--- config.mk ---
export PLATFORM = asap7
export DESIGN_NAME = expr_eval
export DESIGN_NICKNAME = d
export VERILOG_FILES = /design/src/rtl/expr_pkg.sv /design/src/rtl/expr_eval_char_class.sv /design/src/rtl/expr_eval.sv
export SDC_FILE = /design/constraint.sdc
export NUM_CORES = 1
export LEC_CHECK = 0
export BUFFER_PORTS_ARGS = -buffer_cell BUFx2_ASAP7_75t_R
export CAP_MARGIN = 20
export CORE_ASPECT_RATIO = 0.75
export CORE_UTILIZATION = 50
export CORNER = TC
export CTS_BUF_LIST = BUFx2_ASAP7_75t_R BUFx4_ASAP7_75t_R BUFx8_ASAP7_75t_R
export CTS_CLUSTER_DIAMETER = 20
export DETAILED_ROUTE_END_ITERATION = 8
export PLACE_DENSITY = 0.72
export SLEW_MARGIN = 20
export SYNTH_ARGS = -nofsm -noshare
export SYNTH_HDL_FRONTEND = slang
export SYNTH_SLANG_ARGS = --single-unit
--- constraint.sdc ---
# times in ps, capacitances in fF
create_clock -name clk -period 570 [get_ports clk]
set_input_delay 28.5 -clock clk [delete_from_list [all_inputs] [get_ports clk]]
set_output_delay 28.5 -clock clk [all_outputs]
set_load 3 [all_outputs]
--- src/rtl/expr_pkg.sv ---
// Shared types and constants for the digit-expression evaluator.
// Latency: n/a (declarations only).
// Backpressure: n/a.
package expr_pkg;

  localparam int RES_W = 16;

  typedef logic [RES_W-1:0] word_t;

  localparam logic [7:0] CH_0   = 8'h30;
  localparam logic [7:0] CH_9   = 8'h39;
  localparam logic [7:0] CH_ADD = 8'h2B;
  localparam logic [7:0] CH_MUL = 8'h2A;
  localparam logic [7:0] CH_EQ  = 8'h3D;

  // Parser state: expecting a digit, just got a digit, or poisoned until '='.
  typedef enum logic [1:0] {
    EXP_D = 2'd0,
    GOT_D = 2'd1,
    ERR   = 2'd2
  } state_t;

  typedef enum logic [2:0] {
    CL_DIG   = 3'd0,
    CL_ADD   = 3'd1,
    CL_MUL   = 3'd2,
    CL_EQ    = 3'd3,
    CL_OTHER = 3'd4
  } cls_t;

endpackage

--- src/rtl/expr_eval_char_class.sv ---
// Decodes one ASCII character into a character class and its digit value.
// Latency: combinational.
// Backpressure: none.
// Ports: ch_i  - ASCII character
//        cls_o - class (digit, '+', '*', '=', other)
//        dig_o - numeric value for digits, 0 otherwise
module char_class
  import expr_pkg::*;
(
  input  logic [7:0] ch_i,
  output cls_t       cls_o,
  output logic [3:0] dig_o
);

  logic [7:0] ofs;
  assign ofs = ch_i - CH_0;

  always_comb begin
    cls_o = CL_OTHER;
    dig_o = 4'd0;
    if (ch_i >= CH_0 && ch_i <= CH_9) begin
      cls_o = CL_DIG;
      dig_o = ofs[3:0];
    end else if (ch_i == CH_ADD) begin
      cls_o = CL_ADD;
    end else if (ch_i == CH_MUL) begin
      cls_o = CL_MUL;
    end else if (ch_i == CH_EQ) begin
      cls_o = CL_EQ;
    end
  end

endmodule

--- src/rtl/expr_eval.sv ---
// Evaluates digit((+|*)digit)* expressions terminated by '=', with '*' binding tighter than '+'.
// Latency: result reported one cycle after the '=' is accepted; ok follows each character by one cycle.
// Backpressure: none; one character per clock whenever in_valid is high.
// Ports: clk, clr_n (async active-low) | in, in_valid - character stream
//        ok - well-formed so far | res_valid, res, err - one-cycle result report
module expr_eval
  import expr_pkg::*;
(
  input  logic             clk,
  input  logic             clr_n,
  input  logic [7:0]       in,
  input  logic             in_valid,
  output logic             ok,
  output logic             res_valid,
  output logic [RES_W-1:0] res,
  output logic             err
);

  cls_t       cls;
  logic [3:0] dig;

  char_class u_char_class (
    .ch_i  (in),
    .cls_o (cls),
    .dig_o (dig)
  );

  state_t st_q;
  word_t  sum_q;       // sum of completed additive terms
  word_t  term_q;      // running product of the current term
  logic   mul_pend_q;  // next digit multiplies into term_q instead of starting it
  logic   ok_q;
  logic   res_valid_q;
  word_t  res_q;
  logic   err_q;

  word_t dig_w;
  assign dig_w = word_t'(dig);

  always_ff @(posedge clk or negedge clr_n) begin
    if (!clr_n) begin
      st_q        <= EXP_D;
      sum_q       <= '0;
      term_q      <= '0;
      mul_pend_q  <= 1'b0;
      ok_q        <= 1'b0;
      res_valid_q <= 1'b0;
      res_q       <= '0;
      err_q       <= 1'b0;
    end else begin
      res_valid_q <= 1'b0;
      if (in_valid) begin
        if (cls == CL_EQ) begin
          // '=' always reports and restarts; only a digit-terminated stream is valid.
          res_valid_q <= 1'b1;
          if (st_q == GOT_D) begin
            res_q <= sum_q + term_q;
            err_q <= 1'b0;
          end else begin
            res_q <= '0;
            err_q <= 1'b1;
          end
          st_q       <= EXP_D;
          sum_q      <= '0;
          term_q     <= '0;
          mul_pend_q <= 1'b0;
          ok_q       <= 1'b0;
        end else begin
          case (st_q)
            EXP_D: begin
              if (cls == CL_DIG) begin
                term_q <= mul_pend_q ? term_q * dig_w : dig_w;
                st_q   <= GOT_D;
                ok_q   <= 1'b1;
              end else begin
                st_q <= ERR;
                ok_q <= 1'b0;
              end
            end
            GOT_D: begin
              ok_q <= 1'b0;
              if (cls == CL_ADD) begin
                sum_q      <= sum_q + term_q;
                mul_pend_q <= 1'b0;
                st_q       <= EXP_D;
              end else if (cls == CL_MUL) begin
                mul_pend_q <= 1'b1;
                st_q       <= EXP_D;
              end else begin
                st_q <= ERR;
              end
            end
            default: begin
              st_q <= ERR;
              ok_q <= 1'b0;
            end
          endcase
        end
      end
    end
  end

  assign ok        = ok_q;
  assign res_valid = res_valid_q;
  assign res       = res_q;
  assign err       = err_q;

endmodule

==> impl_metrics.tcl, run 1 <==
set metrics [dict create \
    min-delay-path-class "in -> reg" \
    register_area_um2 20.09 \
    cts_setup_buffers 0 \
    number_of_distinct_standard_cells_referenced_by_the_synthesized_netlist 49 \
    start_util_pct 51.14 \
    most_numerous_cell_types_in_the_synthesized_netlist "65 x INVx1_ASAP7_75t_R, 53 x DFFASRHQNx1_ASAP7_75t_R, 34 x OR3x1_ASAP7_75t_R, 34 x XNOR2x2_ASAP7_75t_R, 31 x AND3x1_ASAP7_75t_R" \
    cp_data_arrival_time_ps 578 \
    rsz_0062_raised_after_global_routing "no" \
    routed_wire_length_per_instance_um 2.200 \
    worstSetupPathType "reg -> reg" \
    vias_in_the_first_global_route 5312 \
    layout-drive-gt1-share_pct 35.86 \
    most_common_cell_in_the_netlist "INVx1_ASAP7_75t_R" \
    timing.critical_path.required_ps 610 \
    cts-buffers-inserted 5 \
    num_io_pins 30 \
    synth.cell_area_um2 76.76 \
    routed_wl_um 1650 \
    final_core_utilization_pct 57.28 \
    gp_routability_congestion 0.5746 \
    cts_tree "built" \
    grt_first_pass_wirelength_um 2664 \
    slew_viol_final 0 \
    final_min_period_over_clock_period_pct 94.33 \
    setup_viol 0 \
    seq_area_frac_synth_pct 26.17 \
    critical_path_buf_inv_count 2 \
    post_route_clock_skew_ps 4.773 \
    crit_path_max_incr_delay_ps 68 \
    multi_input_area_um2 50.23 \
    tritoncts_num_sinks 53 \
    detail_route.vias_per_cell 7.757 \
    detailedPlace.worstSlack_ps -7.934 \
    synth.yosys.warnings 1 \
    ys_top_cells_by_area "DFFASRHQNx1_ASAP7_75t_R 26%, XNOR2x2_ASAP7_75t_R 7.1%, FAx1_ASAP7_75t_R 4.5%, XOR2x2_ASAP7_75t_R 4.2%, OR3x1_ASAP7_75t_R 3.9%" \
    finalCriticalPeriod_ps 537.7 \
    synth-main-ff-cell "DFFASRHQNx1_ASAP7_75t_R" \
    postSynthAreaPerCell_um2 0.1349 \
    async_reset_ff_share_pct 100.0 \
    route.antenna.remaining_nets 0 \
    dp.final_hpwl_um 1307 \
    row_count 39 \
    post_cts_resized 0 \
    slew_headroom_pct 60.16 \
    hold_violations 0 \
    placed_area_um2 84.53 \
    drc 0 \
    total_power_uw 220.6 \
    fin_area_um2 85.99 \
    cts.htree.levels 2 \
    critPathLaunchType "register" \
    netlist.area_leader.share_pct 26.17 \
    dieArea_um2 207.6 \
    placement.io_buffers 29 \
    power.density_cell_area_mw_per_mm2 2566 \
    floorplan.core_area_um2 150.1 \
    worst_slack_ps 32.32 \
    chipWidth_um 16.31 \
    die_y_um 12.73 \
    area_delta_synth_final_pct 12.02 \
    status "complete, no violations" \
    globalRouteTotalUtil_pct 9.770 \
    crit_chain "BUFx3 > INVx1 > AO211x2 > NAND2x1 > XNOR2x2 > AND4x1 > FAx1 > MAJx2 > OA221x2 > OR5x1 > NAND3x1 > AO221x1 > NAND2x1 > XNOR2x2 > OAI22x1" \
    ys_ff_latch 53 \
    p_leak_uw 0.07933 \
    vdd_drop_max_mv 1.532 \
    drt_iter0_markers 140 \
    grt-ovfl-total 0 \
    worst_slew_pin_slew_ps 127.5 \
    diodes 0 \
    design.final.nets 699 \
    path_clk_slew_ps 32 \
    hold_ws_ps 3.907 \
    worstSkewPairLatency_ps 62 \
    ctsLongestPathBuffers 2 \
    fmaxAchievable_mhz 1860 \
    nFillCells 746 \
    yosys.area.top_type "DFFASRHQNx1_ASAP7_75t_R" \
    synthesis.instances 569 \
    maxCapViolCount 0 \
    cp_max_fo 12 \
    cell_at_the_root_of_the_clock_tree "BUFx4_ASAP7_75t_R" \
    grt_max_degree 54 \
    detailedRoute.firstPassIterationCount 4 \
    crit_path_end_kind "register" \
    dr_total_vias 5818 \
    critical_path.slowest_cell "DFFASRHQNx1_ASAP7_75t_R" \
    worst_path_dominant_cell_family "simple AND/OR/NAND/NOR gates" \
]
==> flip-flops by register name (all words and copies together) (netlist names) <==
register	flops
term_q	16
ok	1
st_q	1
mul_pend_q	1
res	16
err	1
res_valid	1
sum_q	16
==> path summary, 6_finish.rpt <==
kind | startpoint | endpoint | slack [ps] | cells after the start
worst max-delay path | term_q[0] | term_q[14] | 32 | 15
worst min-delay path | in_valid | ok | 4 | 3
worst max register to register | term_q[0] | term_q[14] | 32 | 15
worst min register to register | sum_q[3] | sum_q[3] | 55 | 1
max in group asynchronous | clr_n | term_q[2] | 513 | 5
min in group asynchronous | clr_n | sum_q[11] | 6 | 4
==> worst min-delay path, stage by stage <==
cell                delay (ps)
BUFx2_ASAP7_75t_R           19
AND4x1_ASAP7_75t_R          18
AO21x1_ASAP7_75t_R          17
==> stage by stage <==
step           std cells  TNS, ps
3_3_place_gp         737        0
6_report             750        0
5_1_grt              750        0
2_1_floorplan        621   -46.49
4_1_cts              745        0
3_5_place_dp         737   -13.46
==> final cells by class <==
type                    count  share of cell area (%)
multi-input cells         407                   58.41
repair buffers             84                   8.545
flip-flops and latches     53                   23.36
well taps                  78                   2.645
tie cells                  53                   2.696
inverters                  67                   3.442
clock buffers               5                  0.5934
clock inverters             3                  0.3052
==> report_power, final <==
| part | internal (µW) | switching (µW) |
|---|---|---|
| clock | 18.8 | 38.2 |
| sequential | 88.2 | 7.66 |
| combinational | 31.9 | 35.7 |
| total | 139 | 81.6 |
==> cell usage in the layout (no fill, tap or decap), drive strengths merged, types with 15 or more instances in the layout <==
master	instances
AND2	15
AND3	31
AO21	22
BUF	89
DFFASRHQN	53
FA	17
INV	70
NAND2	27
NOR2	15
OA21	17
OAI21	15
OAI22	20
OR2	15
OR3	35
TIEHI	53
XNOR2	37
XOR2	21
==> per-layer routing <==
metal / routed length [µm] / vias to the layer above / global-route usage [%]
M1: - / 2105 / -
M2: 604 / 3216 / 24.55
M3: 799 / 457 / 19.42
M4: 224 / 36 / 2.624
M5: 18 / 4 / 1.026
M6: 3 / 0 / 0
M7: 0 / - / 0
==> cell families (layout without fill, tap and decap cells) <==
group | Yosys count | in the layout | synth area share [%]
flip-flops | 53 | 53 | 26.17
other | 1 | 53 | 0.05698
AND/OR/NAND/NOR | 176 | 176 | 21.82
buffers and inverters | 108 | 159 | 8.338
adder cells (fa/ha/maj) | 31 | 31 | 6.914
XOR/XNOR | 58 | 58 | 12.19
AO/OA/AOI/OAI | 142 | 142 | 24.50
==> what timing repair did <==
item | 4_1_cts | 5_1_grt
endpoints found under the hold margin | 0 | 20
hold buffers | 0 | 3
endpoints found under the setup margin | 0 | 0
(Power assumes the default switching activity.)
==> run 2: changes to the inputs <==
--- a/config.mk
+++ b/config.mk
@@ -11,9 +11,9 @@
 export CORE_UTILIZATION = 50
 export CORNER = TC
 export CTS_BUF_LIST = BUFx2_ASAP7_75t_R BUFx4_ASAP7_75t_R BUFx8_ASAP7_75t_R
-export CTS_CLUSTER_DIAMETER = 20
 export DETAILED_ROUTE_END_ITERATION = 8
 export PLACE_DENSITY = 0.72
+export REMOVE_ABC_BUFFERS = 1
 export SLEW_MARGIN = 20
 export SYNTH_ARGS = -nofsm -noshare
 export SYNTH_HDL_FRONTEND = slang
==> run 2 against run 1 <==
  * Maximum frequency down 3.1%
  * Clock-buffer cell count unchanged
  * First-iteration DRC count rose by 2.1%
  * Via count rose by 1.4%
  * Global-route usage down 0.17 points
  * Design area increased by 0.47%
  * Register-to-register slack got worse by 17 ps
  * Worst hold slack worse by 0.93 ps
  * Critical path depth did not move
  * Non-clock buffer count up 6
  * Clock skew is 0.27 ps lower
  * Critical path type unchanged
==> impl_metrics.tcl, run 2 (synthesis gave the netlist of run 1 again) <==
set metrics [dict create \
    status "complete, no violations" \
    vias_in_the_first_global_route 5176 \
    commonest_cells_after_routing_fill_and_taps_aside "65 x INVx1_ASAP7_75t_R, 56 x BUFx3_ASAP7_75t_R, 53 x DFFASRHQNx1_ASAP7_75t_R, 53 x TIEHIx1_ASAP7_75t_R" \
    crit_path_end_kind "register" \
    routedLengthm2_um 618 \
    drt_iter0_markers 143 \
    route.antenna.remaining_nets 0 \
    detailedRoute.firstPassIterationCount 4 \
    cp_max_fo 8 \
    floorplan.core_area_um2 150.1 \
    tritoncts_num_sinks 53 \
    gp_routability_congestion 0.5851 \
    pwr-share-comb_pct 31.2 \
    fmaxAchievable_mhz 1802 \
    intPower_uw 139.0 \
    worst_hold_path.num_cells 3 \
    chipWidth_um 16.31 \
    critical_path.reg2reg.endpoint "term_q[14]" \
    grt_first_pass_wirelength_um 2612 \
    diodes 0 \
    worst_r2r_startpoint "term_q[0]" \
    detail_route.vias_per_cell 7.807 \
    dieArea_um2 207.6 \
    setup_total_negative_slack_ps 0 \
    final_core_utilization_pct 57.56 \
    grt-ovfl-total 0 \
    slew_viol_final 0 \
    vdd_drop_max_mv 1.320 \
    dp.final_hpwl_um 1277 \
    cts-buffers-inserted 5 \
    power_switching_uw 81.55 \
    setup.worst_path.start "term_q[0]" \
    finalCriticalPeriod_ps 554.8 \
    post_cts_resized 0 \
    nFillCells 809 \
    die_y_um 12.73 \
    routed_wire_length_on_m3_um 801 \
    setup.reg_to_reg.worst_slack_ps 15 \
    drc 0 \
    worstSetupPathType "reg -> reg" \
    design.final.nets 705 \
    critPathLaunchType "register" \
    worst_slew_pin_slew_ps 127.1 \
    cell_at_the_root_of_the_clock_tree "BUFx4_ASAP7_75t_R" \
    final_min_period_over_clock_period_pct 97.33 \
    p_leak_uw 0.07996 \
    cp_data_arrival_time_ps 596 \
    path_clk_slew_ps 30 \
    end_point_of_the_critical_path "term_q[14]" \
    layout-drive-gt1-share_pct 36.43 \
    pwr-share-clk_pct 25.2 \
    final_common_cell "INVx1_ASAP7_75t_R" \
    hold_violations 0 \
    power.density_cell_area_mw_per_mm2 2554 \
    timing.critical_path.required_ps 612 \
    cts.htree.levels 2 \
    setup_viol 0 \
    post_route_clock_skew_ps 4.506 \
    start_util_pct 51.14 \
    reg2regPathDepth 15 \
    total_power_uw 220.7 \
    num_io_pins 30 \
    switching_part_of_the_total_power_pct 36.96 \
    min-delay-path-class "in -> reg" \
    row_count 39 \
    seqPwrFrac_pct 43.5 \
    maxCapViolCount 0 \
    m4RoutedLength_um 225 \
    grt_max_degree 54 \
    globalRouteTotalUtil_pct 9.599 \
    placement.io_buffers 29 \
    area_delta_synth_final_pct 12.55 \
    slew_headroom_pct 60.29 \
    cts_tree "built" \
    dr_total_vias 5902 \
    routed_wire_length_per_instance_um 2.193 \
    routed_wl_um 1658 \
    worstSkewPairLatency_ps 61 \
    ctsLongestPathBuffers 2 \
]
[run 2: per-layer routing]
| metal | share of wire [%] | GRT usage (%) | up-vias |
|---|---|---|---|
| M7 | 0 | 0 | - |
| M3 | 48 | 18.98 | 444 |
| M5 | 0.78 | 0.7896 | 0 |
| M4 | 14 | 2.681 | 24 |
| M2 | 37 | 24.31 | 3315 |
| M6 | 0 | 0 | 0 |
| M1 | - | - | 2119 |
[run 2: how the worst min path moves through the flow]
stage          startpoint        to
6_report         in_valid        ok
5_1_grt          in_valid        ok
4_1_cts          in_valid        ok
3_5_place_dp     sum_q[3]  sum_q[3]
3_3_place_gp     sum_q[3]  sum_q[3]
2_1_floorplan       clr_n       err
[run 2: area by class of cell]
cell class,count,area [µm²],area share [%]
Multi-Input combinational cell,407,50.23,58.13
Sequential cell,53,20.09,23.25
Timing Repair Buffer,90,7.815,9.045
Inverter,67,2.960,3.426
Tie cell,53,2.318,2.683
Tap cell,78,2.274,2.632
Clock buffer,5,0.5103,0.5906
Clock inverter,3,0.2041,0.2362
[run 2: repair_timing]
item,4_1_cts,5_1_grt
endpoints found under the hold margin,0,14
hold buffers,0,3
setup buffers,0,3
endpoints found under the setup margin,0,2
[run 2: critical path, stage by stage, from the launching register on]
cell	delay, ps
DFFASRHQNx1_ASAP7_75t_R	82
BUFx3_ASAP7_75t_R	38
INVx1_ASAP7_75t_R	17
AO211x2_ASAP7_75t_R	43
NAND2x1_ASAP7_75t_R	16
XNOR2x2_ASAP7_75t_R	31
AND4x1_ASAP7_75t_R	38
FAx1_ASAP7_75t_R	30
MAJx2_ASAP7_75t_R	40
OA221x2_ASAP7_75t_R	37
OR5x1_ASAP7_75t_R	52
NAND3x1_ASAP7_75t_R	22
AO221x1_ASAP7_75t_R	36
NAND2x1_ASAP7_75t_R	11
XNOR2x2_ASAP7_75t_R	27
OAI22x1_ASAP7_75t_R	13
[run 2: power by group through the flow]
stage / clock network [µW] / logic [µW] / registers (µW)
finish: 55.7 / 68.9 / 96.1
global route: 59.3 / 71.9 / 96.5
CTS: 56.2 / 66.6 / 96.1
detailed placement: 0 / 66.5 / 99.1
global placement: 0 / 65.8 / 98.9
floorplan: 0 / 48.8 / 99.0
[run 2: through the flow]
| step | hold slack [ps] | area [µm²] | setup WS [ps] | instances |
|---|---|---|---|---|
| after CTS | 1.081 | 85.34 | 13.65 | 748 |
| after global routing | 1.403 | 86.40 | -0.2788 | 756 |
| after detailed placement | 56.78 | 84.62 | -23.36 | 740 |
| after floorplan | 7.337 | 75.60 | -63.22 | 580 |
| after global placement | 55.95 | 84.62 | -14.57 | 740 |
| final | 2.972 | 86.40 | 15.21 | 756 |
==> run 3: changes to the inputs <==
--- a/config.mk
+++ b/config.mk
@@ -12,7 +12,8 @@
 export CORNER = TC
 export CTS_BUF_LIST = BUFx2_ASAP7_75t_R BUFx4_ASAP7_75t_R BUFx8_ASAP7_75t_R
 export DETAILED_ROUTE_END_ITERATION = 8
-export PLACE_DENSITY = 0.72
+export GPL_ROUTABILITY_DRIVEN = 1
+export PLACE_DENSITY_LB_ADDON = 0.25
 export REMOVE_ABC_BUFFERS = 1
 export SLEW_MARGIN = 20
 export SYNTH_ARGS = -nofsm -noshare
==> run 3 against run 2 <==
  * Worst hold slack improved by 4.2 ps
  * Design area grew 0.67%
  * Highest routed layer unchanged
  * Critical path depth is the same
  * Sequential power about the same
  * Critical path type unchanged
  * Final cell count up 0.66%
  * Register-to-register slack gained 4 ps
  * Critical endpoint unchanged
  * Total power up 1.6%
==> impl_metrics.tcl, run 3 (synthesis gave the netlist of run 1 again) <==
set metrics [dict create \
    start_util_pct 51.14 \
    cts.htree.levels 2 \
    layout-drive-gt1-share_pct 36.90 \
    routed_wl_um 1657 \
    worst_path_dominant_cell_family "simple AND/OR/NAND/NOR gates" \
    die_y_um 12.73 \
    worst_r2r_startpoint "term_q[0]" \
    area_delta_synth_final_pct 13.31 \
    setup_total_negative_slack_ps 0 \
    tritoncts_num_sinks 53 \
    design.final.nets 710 \
    crit_path_max_incr_delay_ps 80 \
    final_min_period_over_clock_period_pct 96.59 \
    critical_path.slowest_cell "DFFASRHQNx1_ASAP7_75t_R" \
    dieArea_um2 207.6 \
    post-place-cells 745 \
    hold_violations 0 \
    detail_route.vias_per_cell 7.706 \
    crit_chain "BUFx3 > INVx1 > AO211x2 > NAND2x1 > XNOR2x2 > AND4x1 > FAx1 > MAJx2 > OA221x2 > OR5x1 > NAND3x1 > AO221x1 > NAND2x1 > XNOR2x2 > OAI22x1" \
    setup.worst_path.start "term_q[0]" \
    detailedRoute.firstPassIterationCount 4 \
    post_route_clock_skew_ps 5.460 \
    setup.reg_to_reg.worst_slack_ps 19 \
    fmaxAchievable_mhz 1816 \
    worst_slack_ps 19.46 \
    cts_tree "built" \
    power.density_cell_area_mw_per_mm2 2576 \
    hold_start "in_valid" \
    worst_slew_pin_slew_ps 124.3 \
    final_common_cell "INVx1_ASAP7_75t_R" \
    route.antenna.remaining_nets 0 \
    critPathLaunchType "register" \
    cell_at_the_root_of_the_clock_tree "BUFx4_ASAP7_75t_R" \
    routed_wire_length_per_instance_um 2.177 \
    timing.critical_path.required_ps 612 \
    floorplan.core_area_um2 150.1 \
    commonest_cells_after_routing_fill_and_taps_aside "65 x INVx1_ASAP7_75t_R, 58 x BUFx3_ASAP7_75t_R, 53 x DFFASRHQNx1_ASAP7_75t_R, 53 x TIEHIx1_ASAP7_75t_R" \
    crit_path_end_kind "register" \
    critical_path.reg2reg.endpoint "term_q[14]" \
    rsz_0062_raised_after_global_routing "no" \
    timing.hold.worst_endpoint "ok" \
    maxCapViolCount 0 \
    diodes 0 \
    num_io_pins 30 \
    worstSetupPathType "reg -> reg" \
    dp.final_hpwl_um 1283 \
    gp_routability_congestion 0.6087 \
    cts-buffers-inserted 5 \
    reg2regPathDepth 15 \
    grt_first_pass_wirelength_um 2616 \
    drc 0 \
    grt-ovfl-total 0 \
    vdd_drop_max_mv 1.337 \
    drt_iter0_markers 148 \
    slew_viol_final 0 \
    detailedPlace.worstSlack_ps -18.66 \
    path_clk_slew_ps 31 \
    worstSkewPairLatency_ps 62 \
    critical_path_buf_inv_count 2 \
    p_leak_uw 0.08098 \
    status "complete, no violations" \
    cp.depth 15 \
    layoutNonFillerInstCount 761 \
    ctsLongestPathBuffers 2 \
    grt_max_degree 54 \
    globalRouteTotalUtil_pct 9.681 \
    dr_total_vias 5864 \
    cp_data_arrival_time_ps 593 \
    placement.io_buffers 29 \
    cp_max_fo 8 \
    worst_hold_path.num_cells 3 \
    row_count 39 \
    chipWidth_um 16.31 \
    slew_headroom_pct 61.16 \
    vias_in_the_first_global_route 5181 \
    setup_viol 0 \
    min-delay-path-class "in -> reg" \
    finalCriticalPeriod_ps 550.5 \
]
-- run 3: cell types whose count changed in the layout (fill, tap and decap cells not counted) --
cell                 change
BUFx6f_ASAP7_75t_R       +3
INVx4_ASAP7_75t_R        +3
BUFx3_ASAP7_75t_R        +2
INVx3_ASAP7_75t_R        -2
BUFx12_ASAP7_75t_R       +1
BUFx16f_ASAP7_75t_R      -1
INVx2_ASAP7_75t_R        -1
-- run 3: per-stage QoR --
step | power [µW] | cell area [µm²] | util, % | hold WS, ps
6_report | 224.1 | 86.98 | 57.94 | 7.175
5_1_grt | 232.0 | 86.98 | 57.94 | 4.992
4_1_cts | 222.9 | 86.01 | 57.29 | 4.119
3_5_place_dp | 166.7 | 85.23 | 56.78 | 57.06
3_3_place_gp | 166.0 | 85.23 | 56.78 | 56.02
2_1_floorplan | 147.7 | 75.60 | - | 7.337
-- run 3: final cells by class --
class                           instances  area (µm²)
Sequential cell                        53       20.09
Clock inverter                          3      0.2624
Timing Repair Buffer                   95       8.340
Tap cell                               78       2.274
Tie cell                               53       2.318
Clock buffer                            5      0.5103
Fill cell                             778       63.13
Inverter                               67       2.960
Multi-Input combinational cell        407       50.23
-- run 3: power breakdown --
part	internal, µW	switching (µW)	total [µW]
registers	88.2	7.65	95.8
clock network	18.7	39.8	58.4
logic	33.5	36.3	69.8
-- run 3: timing repair --
action                                 4_1_cts  5_1_grt
gates resized for setup                      0        0
setup buffers                                0        3
hold buffers                                 0        3
setup endpoints to repair                    0        1
endpoints found under the hold margin        0       15
-- run 3: how the worst max path moves through the flow --
stage / end / slack [ps]
floorplan: term_q[14] / -63
global placement: term_q[14] / -14
detailed placement: term_q[14] / -19
CTS: term_q[14] / 21
global route: term_q[14] / 5
finish: term_q[14] / 19
-- run 3: per-layer routing --
metal,track usage [%],routed length (µm),up-vias
M2,24.78,656,3341
M3,18.89,797,364
M4,2.548,186,29
M1,-,-,2130
M6,0,0,0
M5,0.9870,17,0
M7,0,0,-
-- run 3: worst min-delay path: stages --
cell	delay [ps]
BUFx2_ASAP7_75t_R	18
AND4x1_ASAP7_75t_R	18
AO21x1_ASAP7_75t_R	20
